## src/rtl/call_stack_pkg.sv

```systemverilog
// Shared CPU constants and the call-stack operation decode.
// Pure declarations; no state, no latency, no backpressure.
package call_stack_pkg;

  localparam int PC_WIDTH    = 12;
  localparam int STACK_DEPTH = 8;

  typedef enum logic [1:0] {
    OP_NONE,
    OP_PUSH,
    OP_POP,
    OP_REPLACE
  } stack_op_e;

  // push+pop on an empty stack degrades to a plain push (no underflow).
  function automatic stack_op_e decode_op(input logic push, input logic pop, input logic empty);
    if (push && pop && !empty) return OP_REPLACE;
    if (push)                  return OP_PUSH;
    if (pop)                   return OP_POP;
    return OP_NONE;
  endfunction

endpackage

```

## src/rtl/stack_ram.sv

```systemverilog
// Return-address storage: one synchronous write port, one asynchronous read port.
// Write lands one cycle after we; read is combinational; never stalls.
module stack_ram #(
  parameter int WIDTH = 12,
  parameter int DEPTH = 8
) (
  input  logic                     clk,
  input  logic                     we,
  input  logic [$clog2(DEPTH)-1:0] waddr,
  input  logic [WIDTH-1:0]         wdata,
  input  logic [$clog2(DEPTH)-1:0] raddr,
  output logic [WIDTH-1:0]         rdata
);

  logic [WIDTH-1:0] mem [DEPTH];

  always_ff @(posedge clk) begin
    if (we) mem[waddr] <= wdata;
  end

  assign rdata = mem[raddr];

endmodule

```

## src/rtl/call_stack.sv

```systemverilog
// Return-address stack with checkpoint/restore for speculative paths; 1-cycle update.
// No backpressure: pushes when full wrap or are dropped, pops when empty are dropped; flags are sticky.
module call_stack
  import call_stack_pkg::*;
#(
  parameter int WIDTH = PC_WIDTH,
  parameter int DEPTH = STACK_DEPTH,
  parameter bit WRAP  = 1'b0
) (
  input  logic                       clk,
  input  logic                       rst,
  input  logic                       en,
  input  logic                       push,
  input  logic [WIDTH-1:0]           push_data,
  input  logic                       pop,
  input  logic                       ckpt,
  input  logic                       restore,
  output logic [WIDTH-1:0]           top,
  output logic [$clog2(DEPTH):0]     count,
  output logic                       empty,
  output logic                       full,
  output logic                       overflow,
  output logic                       underflow
);

  localparam int AW = $clog2(DEPTH);
  localparam int CW = AW + 1;
  localparam logic [AW-1:0] SP_RST = AW'(DEPTH - 1);
  localparam logic [CW-1:0] CNT_MAX = CW'(DEPTH);

  logic [AW-1:0]    sp, sp_n, snap_sp, waddr;
  logic [CW-1:0]    cnt_n, snap_cnt;
  logic             we, ovf_set, unf_set;
  logic [WIDTH-1:0] rdata;
  stack_op_e        op;

  assign empty = (count == '0);
  assign full  = (count == CNT_MAX);
  assign top   = empty ? '0 : rdata;
  assign op    = decode_op(push, pop, empty);

  always_comb begin
    sp_n    = sp;
    cnt_n   = count;
    we      = 1'b0;
    waddr   = sp + 1'b1;
    ovf_set = 1'b0;
    unf_set = 1'b0;
    if (en) begin
      if (restore) begin
        sp_n  = snap_sp;
        cnt_n = snap_cnt;
      end else begin
        unique case (op)
          OP_REPLACE: begin
            we    = 1'b1;
            waddr = sp;
          end
          OP_PUSH: begin
            if (!full) begin
              we    = 1'b1;
              sp_n  = sp + 1'b1;
              cnt_n = count + 1'b1;
            end else begin
              // Full: the slot above sp is the oldest entry when wrapping.
              ovf_set = 1'b1;
              if (WRAP) begin
                we   = 1'b1;
                sp_n = sp + 1'b1;
              end
            end
          end
          OP_POP: begin
            if (!empty) begin
              sp_n  = sp - 1'b1;
              cnt_n = count - 1'b1;
            end else begin
              unf_set = 1'b1;
            end
          end
          default: ;
        endcase
      end
    end
  end

  always_ff @(posedge clk or negedge rst) begin
    if (!rst) begin
      sp        <= SP_RST;
      count     <= '0;
      snap_sp   <= SP_RST;
      snap_cnt  <= '0;
      overflow  <= 1'b0;
      underflow <= 1'b0;
    end else begin
      sp        <= sp_n;
      count     <= cnt_n;
      overflow  <= overflow | ovf_set;
      underflow <= underflow | unf_set;
      // Snapshot captures the post-update pointer; restore wins over ckpt.
      if (en && ckpt && !restore) begin
        snap_sp  <= sp_n;
        snap_cnt <= cnt_n;
      end
    end
  end

  stack_ram #(
    .WIDTH (WIDTH),
    .DEPTH (DEPTH)
  ) u_ram (
    .clk   (clk),
    .we    (we),
    .waddr (waddr),
    .wdata (push_data),
    .raddr (sp),
    .rdata (rdata)
  );

endmodule

```

## config.mk

```make
export PLATFORM = ihp-sg13g2
export DESIGN_NAME = call_stack
export DESIGN_NICKNAME = d
export VERILOG_FILES = /design/src/rtl/call_stack_pkg.sv /design/src/rtl/stack_ram.sv /design/src/rtl/call_stack.sv
export SDC_FILE = /design/constraint.sdc
export NUM_CORES = 1
export LEC_CHECK = 0
export BUFFER_PORTS_ARGS = -buffer_cell sg13g2_buf_4
export CAP_MARGIN = 20
export CORE_UTILIZATION = 60
export DETAILED_ROUTE_END_ITERATION = 7
export PLACE_DENSITY = 0.82
export REMOVE_ABC_BUFFERS = 1
export SLEW_MARGIN = 20
export SYNTH_ARGS = -nofsm -noshare
export SYNTH_HDL_FRONTEND = slang
export SYNTH_SLANG_ARGS = --single-unit
```

## constraint.sdc

```tcl
create_clock -name clk -period 1.5 [get_ports clk]
set_clock_uncertainty 0.05 [all_clocks]
set_input_delay 0.3 -clock clk [delete_from_list [all_inputs] [get_ports clk]]
set_output_delay 0.3 -clock clk [all_outputs]
set_load 0.01 [all_outputs]
```

==> metrics, run 1 <==
Register Area=5498 um2; Synth area leaders=dfrbpq_1 (53%), mux2_1 (19%), mux4_1 (6.7%), buf_1 (2.2%), a22oi_1 (2.0%); post-route core utilization=0.7343; area of the multi-input gates=4336 um2; crit path from=sp[2]; number of global-route vias before repair=4230; wire length on Metal4=roughly 700 um; Hold-fix buffers, CTS=0; synth-to-layout area growth=19.96%; Initial Util=0.6121; Initial DRC Count=275; Synth cell types=32; CP Cell Sequence=buf_8 -> buf_16 -> mux4_1 -> nand2_2 -> a21oi_2 -> buf_8; CTS root buf=buf_4; status=finished with violations; Inst Count DP=610; Die X=~170 um; drt via density=6.162; wirelength, routed=~18 mm; CTS tree=done; IO Count=39; H-tree levels=4; initial antenna violation count=0; Critical Path RT=1150 ps; fmax=approximately 0.65 GHz; worst path arrival time=1200 ps; syn avg cell area=22.14 um2; die extent in y=165.8 um; Commonest cells post-synth=dfrbpq_1 (112), mux2_1 (109), buf_1 (31), nand2_1 (26), nor2_1 (21); CTS clk-pin slew, worst paths=40 ps; Setup crit end kind=output pin; Synth area leader=dfrbpq_1; Top FF cell, synth=dfrbpq_1; Pwr Density=between 900 and 1000 nW/um2; Well Taps=0; Post-DP HPWL=13.39 mm; Final Power=0.01126 W; measured slew at the worst slew-check pin=about 410 ps; residual overflow from global routing=0; total number of yosys warnings=1; core area=16780 um2; Metal3 WL=around 7.9 mm; Routed Antenna Nets=0; failing checks=max-fanout violations, negative setup slack; share of layout cells above drive strength 1=0.1804; first-pass GRT wire length=28.79 mm; reg2reg setup slack=60 ps; clk buf depth=2; setup ws final=-48.48 ps; min cycle time layout=1548 ps; # rows=34; pre-CTS setup slack=-60.45 ps; CP max stage delay=about 210 ps; largest net degree at the start of global routing=17; clock sink total=112; Worst Path Max Fanout=8; n_diodes=0; Worst-Skew Late Latency=340 ps; RSZ-0062 raised after global routing=yes; Synth Instances=464; DRC viols=0; peak supply drop=15.53 mV; max-fanout violation count=1; worst hold path class=input port to asynchronous set/reset pin; Setup-failing EPs final=11; delay-heaviest family, CP=buffers and inverters; top-count cell post-synth=dfrbpq_1; leakage=370.9 nW; fin crit share=1.032; via count=between 3000 and 4000; CTS Buf Count=17; Metal2 wire length=9.370 mm; die area=between 20000 and 30000 um2; max-cap violation count=0; area share of the largest cell type after synthesis=0.5342; CP max stage cell=dfrbpq_2; sequential-to-total area share from yosys stat=0.5342; Slew Limit Fails=0; port bufs=38; Tot GR Track Use=0.09085; Critical Path Source Type=flop; RR Startpoint=count[3]; most used cell, CP=buf_8; final std cells w/o fill=643; WL/cell=27.95 um; Synth Register Bits=~110; first drt pass iteration count=4; final hold violation count=0; RePlAce Congestion=0.4824; Synth Cell Area=between 10000 and 15000 um2; worst setup path category=flop to output pin; Fillers=700; CP bufs+invs=3; NumNets Final=approximately 660; Slew headroom=0.8351
flip-flops by register name, indices dropped and copies added, names as in the netlist:
name / count
u_ram.mem: 96
count: 4
snap_cnt: 4
snap_sp: 3
sp: 3
overflow: 1
underflow: 1
report_power, final:
group	total, W	internal (W)	switching, W
Clock	0.00149	0.000805	0.000681
Combinational	0.00343	0.00211	0.00133
Sequential	0.00634	0.00584	0.000495
Total	0.0113	0.00876	0.00250
layout make-up:
cell class | instances | area share
Multi-Input combinational cell | 292 | 0.3519
Inverter | 11 | 0.005154
Tie cell | 96 | 0.05655
Timing Repair Buffer | 115 | 0.1084
Sequential cell | 112 | 0.4462
Clock buffer | 17 | 0.03181
through the flow:
stage / hold slack (ps) / area, um2 / setup TNS [ps]
4_1_cts: 80.17 / 12200 / -515.3
2_1_floorplan: 224.9 / 10480 / -49680
5_1_grt: 65.66 / 12320 / -1323
3_5_place_dp: 236.1 / 11560 / -338.2
3_3_place_gp: 226.0 / 11560 / 0
6_report: 93.61 / 12320 / -298.1
worst reg2reg max path: stages, from the launching register on:
cell and delay [ps]:
dfrbpq_2 200, nor4_2 180, buf_1 160, nor3_1 110, o21ai_1 210, buf_2 210, mux2_1 200
path summary, 6_finish.rpt:
path / to / cells past startpoint
min: snap_cnt[3] / 1
min reg2reg: underflow / 1
max: top[2] / 6
max in group asynchronous: snap_sp[0] / 2
min in group clk: overflow / 3
max reg2reg: u_ram.mem[5][0] / 6
logic make-up after synthesis:
| kind of cell | after synthesis | share of synthesized area |
|---|---|---|
| AOI/OAI and AO/OA | 61 | 0.06176 |
| xor gates and xnor gates | 1 | 0.001413 |
| muxes | 127 | 0.2593 |
| DFF | 112 | 0.5342 |
| and+or+nand+nor | 103 | 0.08974 |
| buffers and inverters | 59 | 0.05282 |
| other | 1 | 0.0007066 |
placed cells by master, fill, tap and decap left out, drive strengths merged, types with 3 or more instances in the layout:
master	instances
buf	132
dfrbpq	112
mux2	109
tiehi	96
nand2	26
nor2	21
a22oi	19
mux4	18
o21ai	17
a21oi	16
nor3	12
nand3	11
inv	11
a221oi	8
nand2b	7
nand3b	6
or2	4
or4	4
and2	3
nor2b	3
nor4	3
metal layers:
layer   up-vias  part of all wire  track usage
Metal5        -                 0            0
Metal4        0             0.039     0.001807
Metal3      133              0.44       0.1381
Metal2     1778              0.52       0.2351
Metal1     2051                 -            -
repair_timing:
item	4_1_cts	5_1_grt
resized for setup	40	13
pin swaps	9	6
setup buffers	8	9
setup endpoints to repair	24	55
Note: power is estimated with default switching activity, not from simulation.
==> run 2: changes to the inputs <==
--- a/constraint.sdc
+++ b/constraint.sdc
@@ -3,3 +3,3 @@
 set_input_delay 0.3 -clock clk [delete_from_list [all_inputs] [get_ports clk]]
 set_output_delay 0.3 -clock clk [all_outputs]
-set_load 0.01 [all_outputs]
+set_load 0.005 [all_outputs]
==> run 2 against run 1 <==
The flow still finishes with violations (max-fanout violations, negative setup slack). Clock power about the same. Worst setup slack worse by 40 ps. Flip-flop and latch count did not move. Die area did not move. Global-route usage is 0.33 points higher. Combinational power up 4%. Largest power group unchanged. Hold slack better by 8.9 ps. Sequential share of layout area decreased by 0.99 points. Core utilization rose by 1.6 points. Sequential power about the same. Non-clock buffer count grew 1.
==> metrics, run 2 (synthesis results as in run 1) <==
CTS tree=done (unchanged); Slew headroom=0.8831 (was 0.8351); first drt pass iteration count=4 (unchanged); initial antenna violation count=0 (unchanged); most flop-heavy register=u_ram.mem (unchanged); measured slew at the worst slew-check pin=293.2 ps (was 413.4 ps); Well Taps=0 (unchanged); max reg flops=96 (unchanged); share of layout cells above drive strength 1=0.2112 (was 0.1804); n_diodes=0 (unchanged); largest registers=u_ram.mem: 96 flops, count: 4 flops, snap_cnt: 4 flops (unchanged); RePlAce Congestion=0.5031 (was 0.4824); wirelength, routed=19.06 mm (was 17.98 mm); Slew Limit Fails=0 (unchanged); min cycle time layout=1589 ps (was 1548 ps); worst path arrival time=1240 ps (was 1200 ps); Initial Util=0.6121 (unchanged); via count=4125 (was 3962); Fillers=625 (was 700); Critical Path Source Type=flop (unchanged); wire length on Metal4=1.022 mm (was 710 um); TNS Setup=-668.3 ps (was -298.1 ps); status=finished with violations (unchanged); Pwr Density=905.7 nW/um2 (was 913.7 nW/um2); max-cap violation count=0 (unchanged); peak supply drop=8.694 mV (was 15.53 mV); setup ws final=-88.98 ps (was -48.48 ps); synth-to-layout area growth=22.61% (was 19.96%); # rows=34 (unchanged); worst setup path category=flop to output pin (unchanged); WL/cell=29.59 um (was 27.95 um); NumNets Final=665 (was 664); Post-DP HPWL=13.63 mm (was 13.39 mm); delay-heaviest family, CP=buffers and inverters (unchanged); Die X=165.8 um (unchanged); H-tree levels=4 (unchanged); CTS root buf=buf_4 (unchanged); Setup crit end kind=output pin (unchanged); drt via density=6.405 (was 6.162); final std cells w/o fill=644 (was 643); most frequent cells in the layout=mux2_1 (109), dfrbpq_1 (108), tiehi (96) (was mux2_1 (109), dfrbpq_1 (106), tiehi (96)); Worst-Skew Late Latency=340 ps (about the same); IO Count=39 (unchanged); Tot GR Track Use=0.09412 (was 0.09085); CTS Buf Count=17 (unchanged); Hold-fix buffers, CTS=0 (unchanged); number of global-route vias before repair=4320 (was 4230); largest net degree at the start of global routing=17 (unchanged); final hold violation count=0 (unchanged); worst hold path class=input port to asynchronous set/reset pin (unchanged); die area=27500 um2 (unchanged); CTS clk-pin slew, worst paths=40 ps (about the same); Critical Path RT=1150 ps (about the same); port bufs=38 (unchanged); RSZ-0062 raised after global routing=yes (unchanged); most common cell after layout, fill and taps aside=mux2_1 (unchanged); DRC viols=0 (unchanged); leakage=369.4 nW (was 370.9 nW); hold slack=102.5 ps (was 93.61 ps); residual overflow from global routing=0 (unchanged); CP max stage delay=230 ps (was 210 ps); Routed Antenna Nets=0 (unchanged); die extent in y=165.8 um (unchanged); fmax=0.6293 GHz (was 0.6458 GHz); clock sink total=112 (unchanged); CP max stage cell=dfrbpq_2 (unchanged); clk buf depth=2 (unchanged); core area=16780 um2 (unchanged); CP Cell Sequence=buf_16 -> buf_4 -> mux4_1 -> nand2_1 -> a21oi_2 -> buf_8 (was buf_8 -> buf_16 -> mux4_1 -> nand2_2 -> a21oi_2 -> buf_8); first-pass GRT wire length=29.51 mm (was 28.79 mm); Initial DRC Count=242 (was 275); Metal3 WL=8.011 mm (was 7.894 mm); Worst Path Max Fanout=7 (was 8); failing checks=max-fanout violations, negative setup slack (unchanged); Inst Count DP=608 (was 610); fin crit share=1.059 (was 1.032); Setup-failing EPs final=13 (was 11); max-fanout violation count=1 (unchanged); Metal2 wire length=10.03 mm (was 9.370 mm); CP bufs+invs=3 (unchanged)
## run 2: cell count changes in the layout (fill, tap and decap cells not counted), sizes merged
cell  change
buf       +1
## run 2: where the power goes
group	switching (W)	internal (W)
registers	0.000500	0.00584
clock network	0.000689	0.000806
logic	0.00135	0.00222
## run 2: metal layers
layer   GRT usage  part of all wire  up-vias
Metal1          -                 -     2054
Metal4   0.004271             0.054        0
Metal5          0                 0        -
Metal2     0.2417              0.53     1877
Metal3     0.1427              0.42      194
## run 2: what timing repair did
item,4_1_cts,5_1_grt
endpoints found under the hold margin,0,0
gates cloned,0,0
setup endpoints to repair,13,113
pin swaps,12,15
setup buffers,7,13
gates resized for setup,46,38
## run 2: layout make-up
class	instances	area, um2	area share
multi-input combinational	292	4358	0.3461
sequential	112	5494	0.4362
clock buffer	17	391.9	0.03112
inverter	11	61.69	0.004898
tie	96	696.7	0.05532
timing repair buffer	116	1591	0.1264
## run 2: metrics by stage
step | utilization | setup WS (ps) | total power [W] | instance area, um2
final | 0.7505 | -88.98 | 0.01141 | 12590
after global routing | 0.7505 | -142.5 | 0.01189 | 12590
after CTS | 0.7304 | -72.63 | 0.01115 | 12260
after detailed placement | 0.6900 | 24.76 | 0.009393 | 11580
after global placement | 0.6900 | 65.39 | 0.009267 | 11580
after floorplan | - | -536.7 | 0.008201 | 10480
## run 2: worst paths after layout
path / from / endpoint / slack (ps) / cells after the start
min reg2reg: overflow / overflow / 240 / 1
max reg2reg: count[0] / u_ram.mem[4][9] / 30 / 8
min in group clk: push_data[1] / u_ram.mem[3][1] / 120 / 2
min: rst / snap_cnt[3] / 100 / 1
max: sp[2] / top[4] / -90 / 6
max in group asynchronous: rst / sp[2] / 1000 / 2
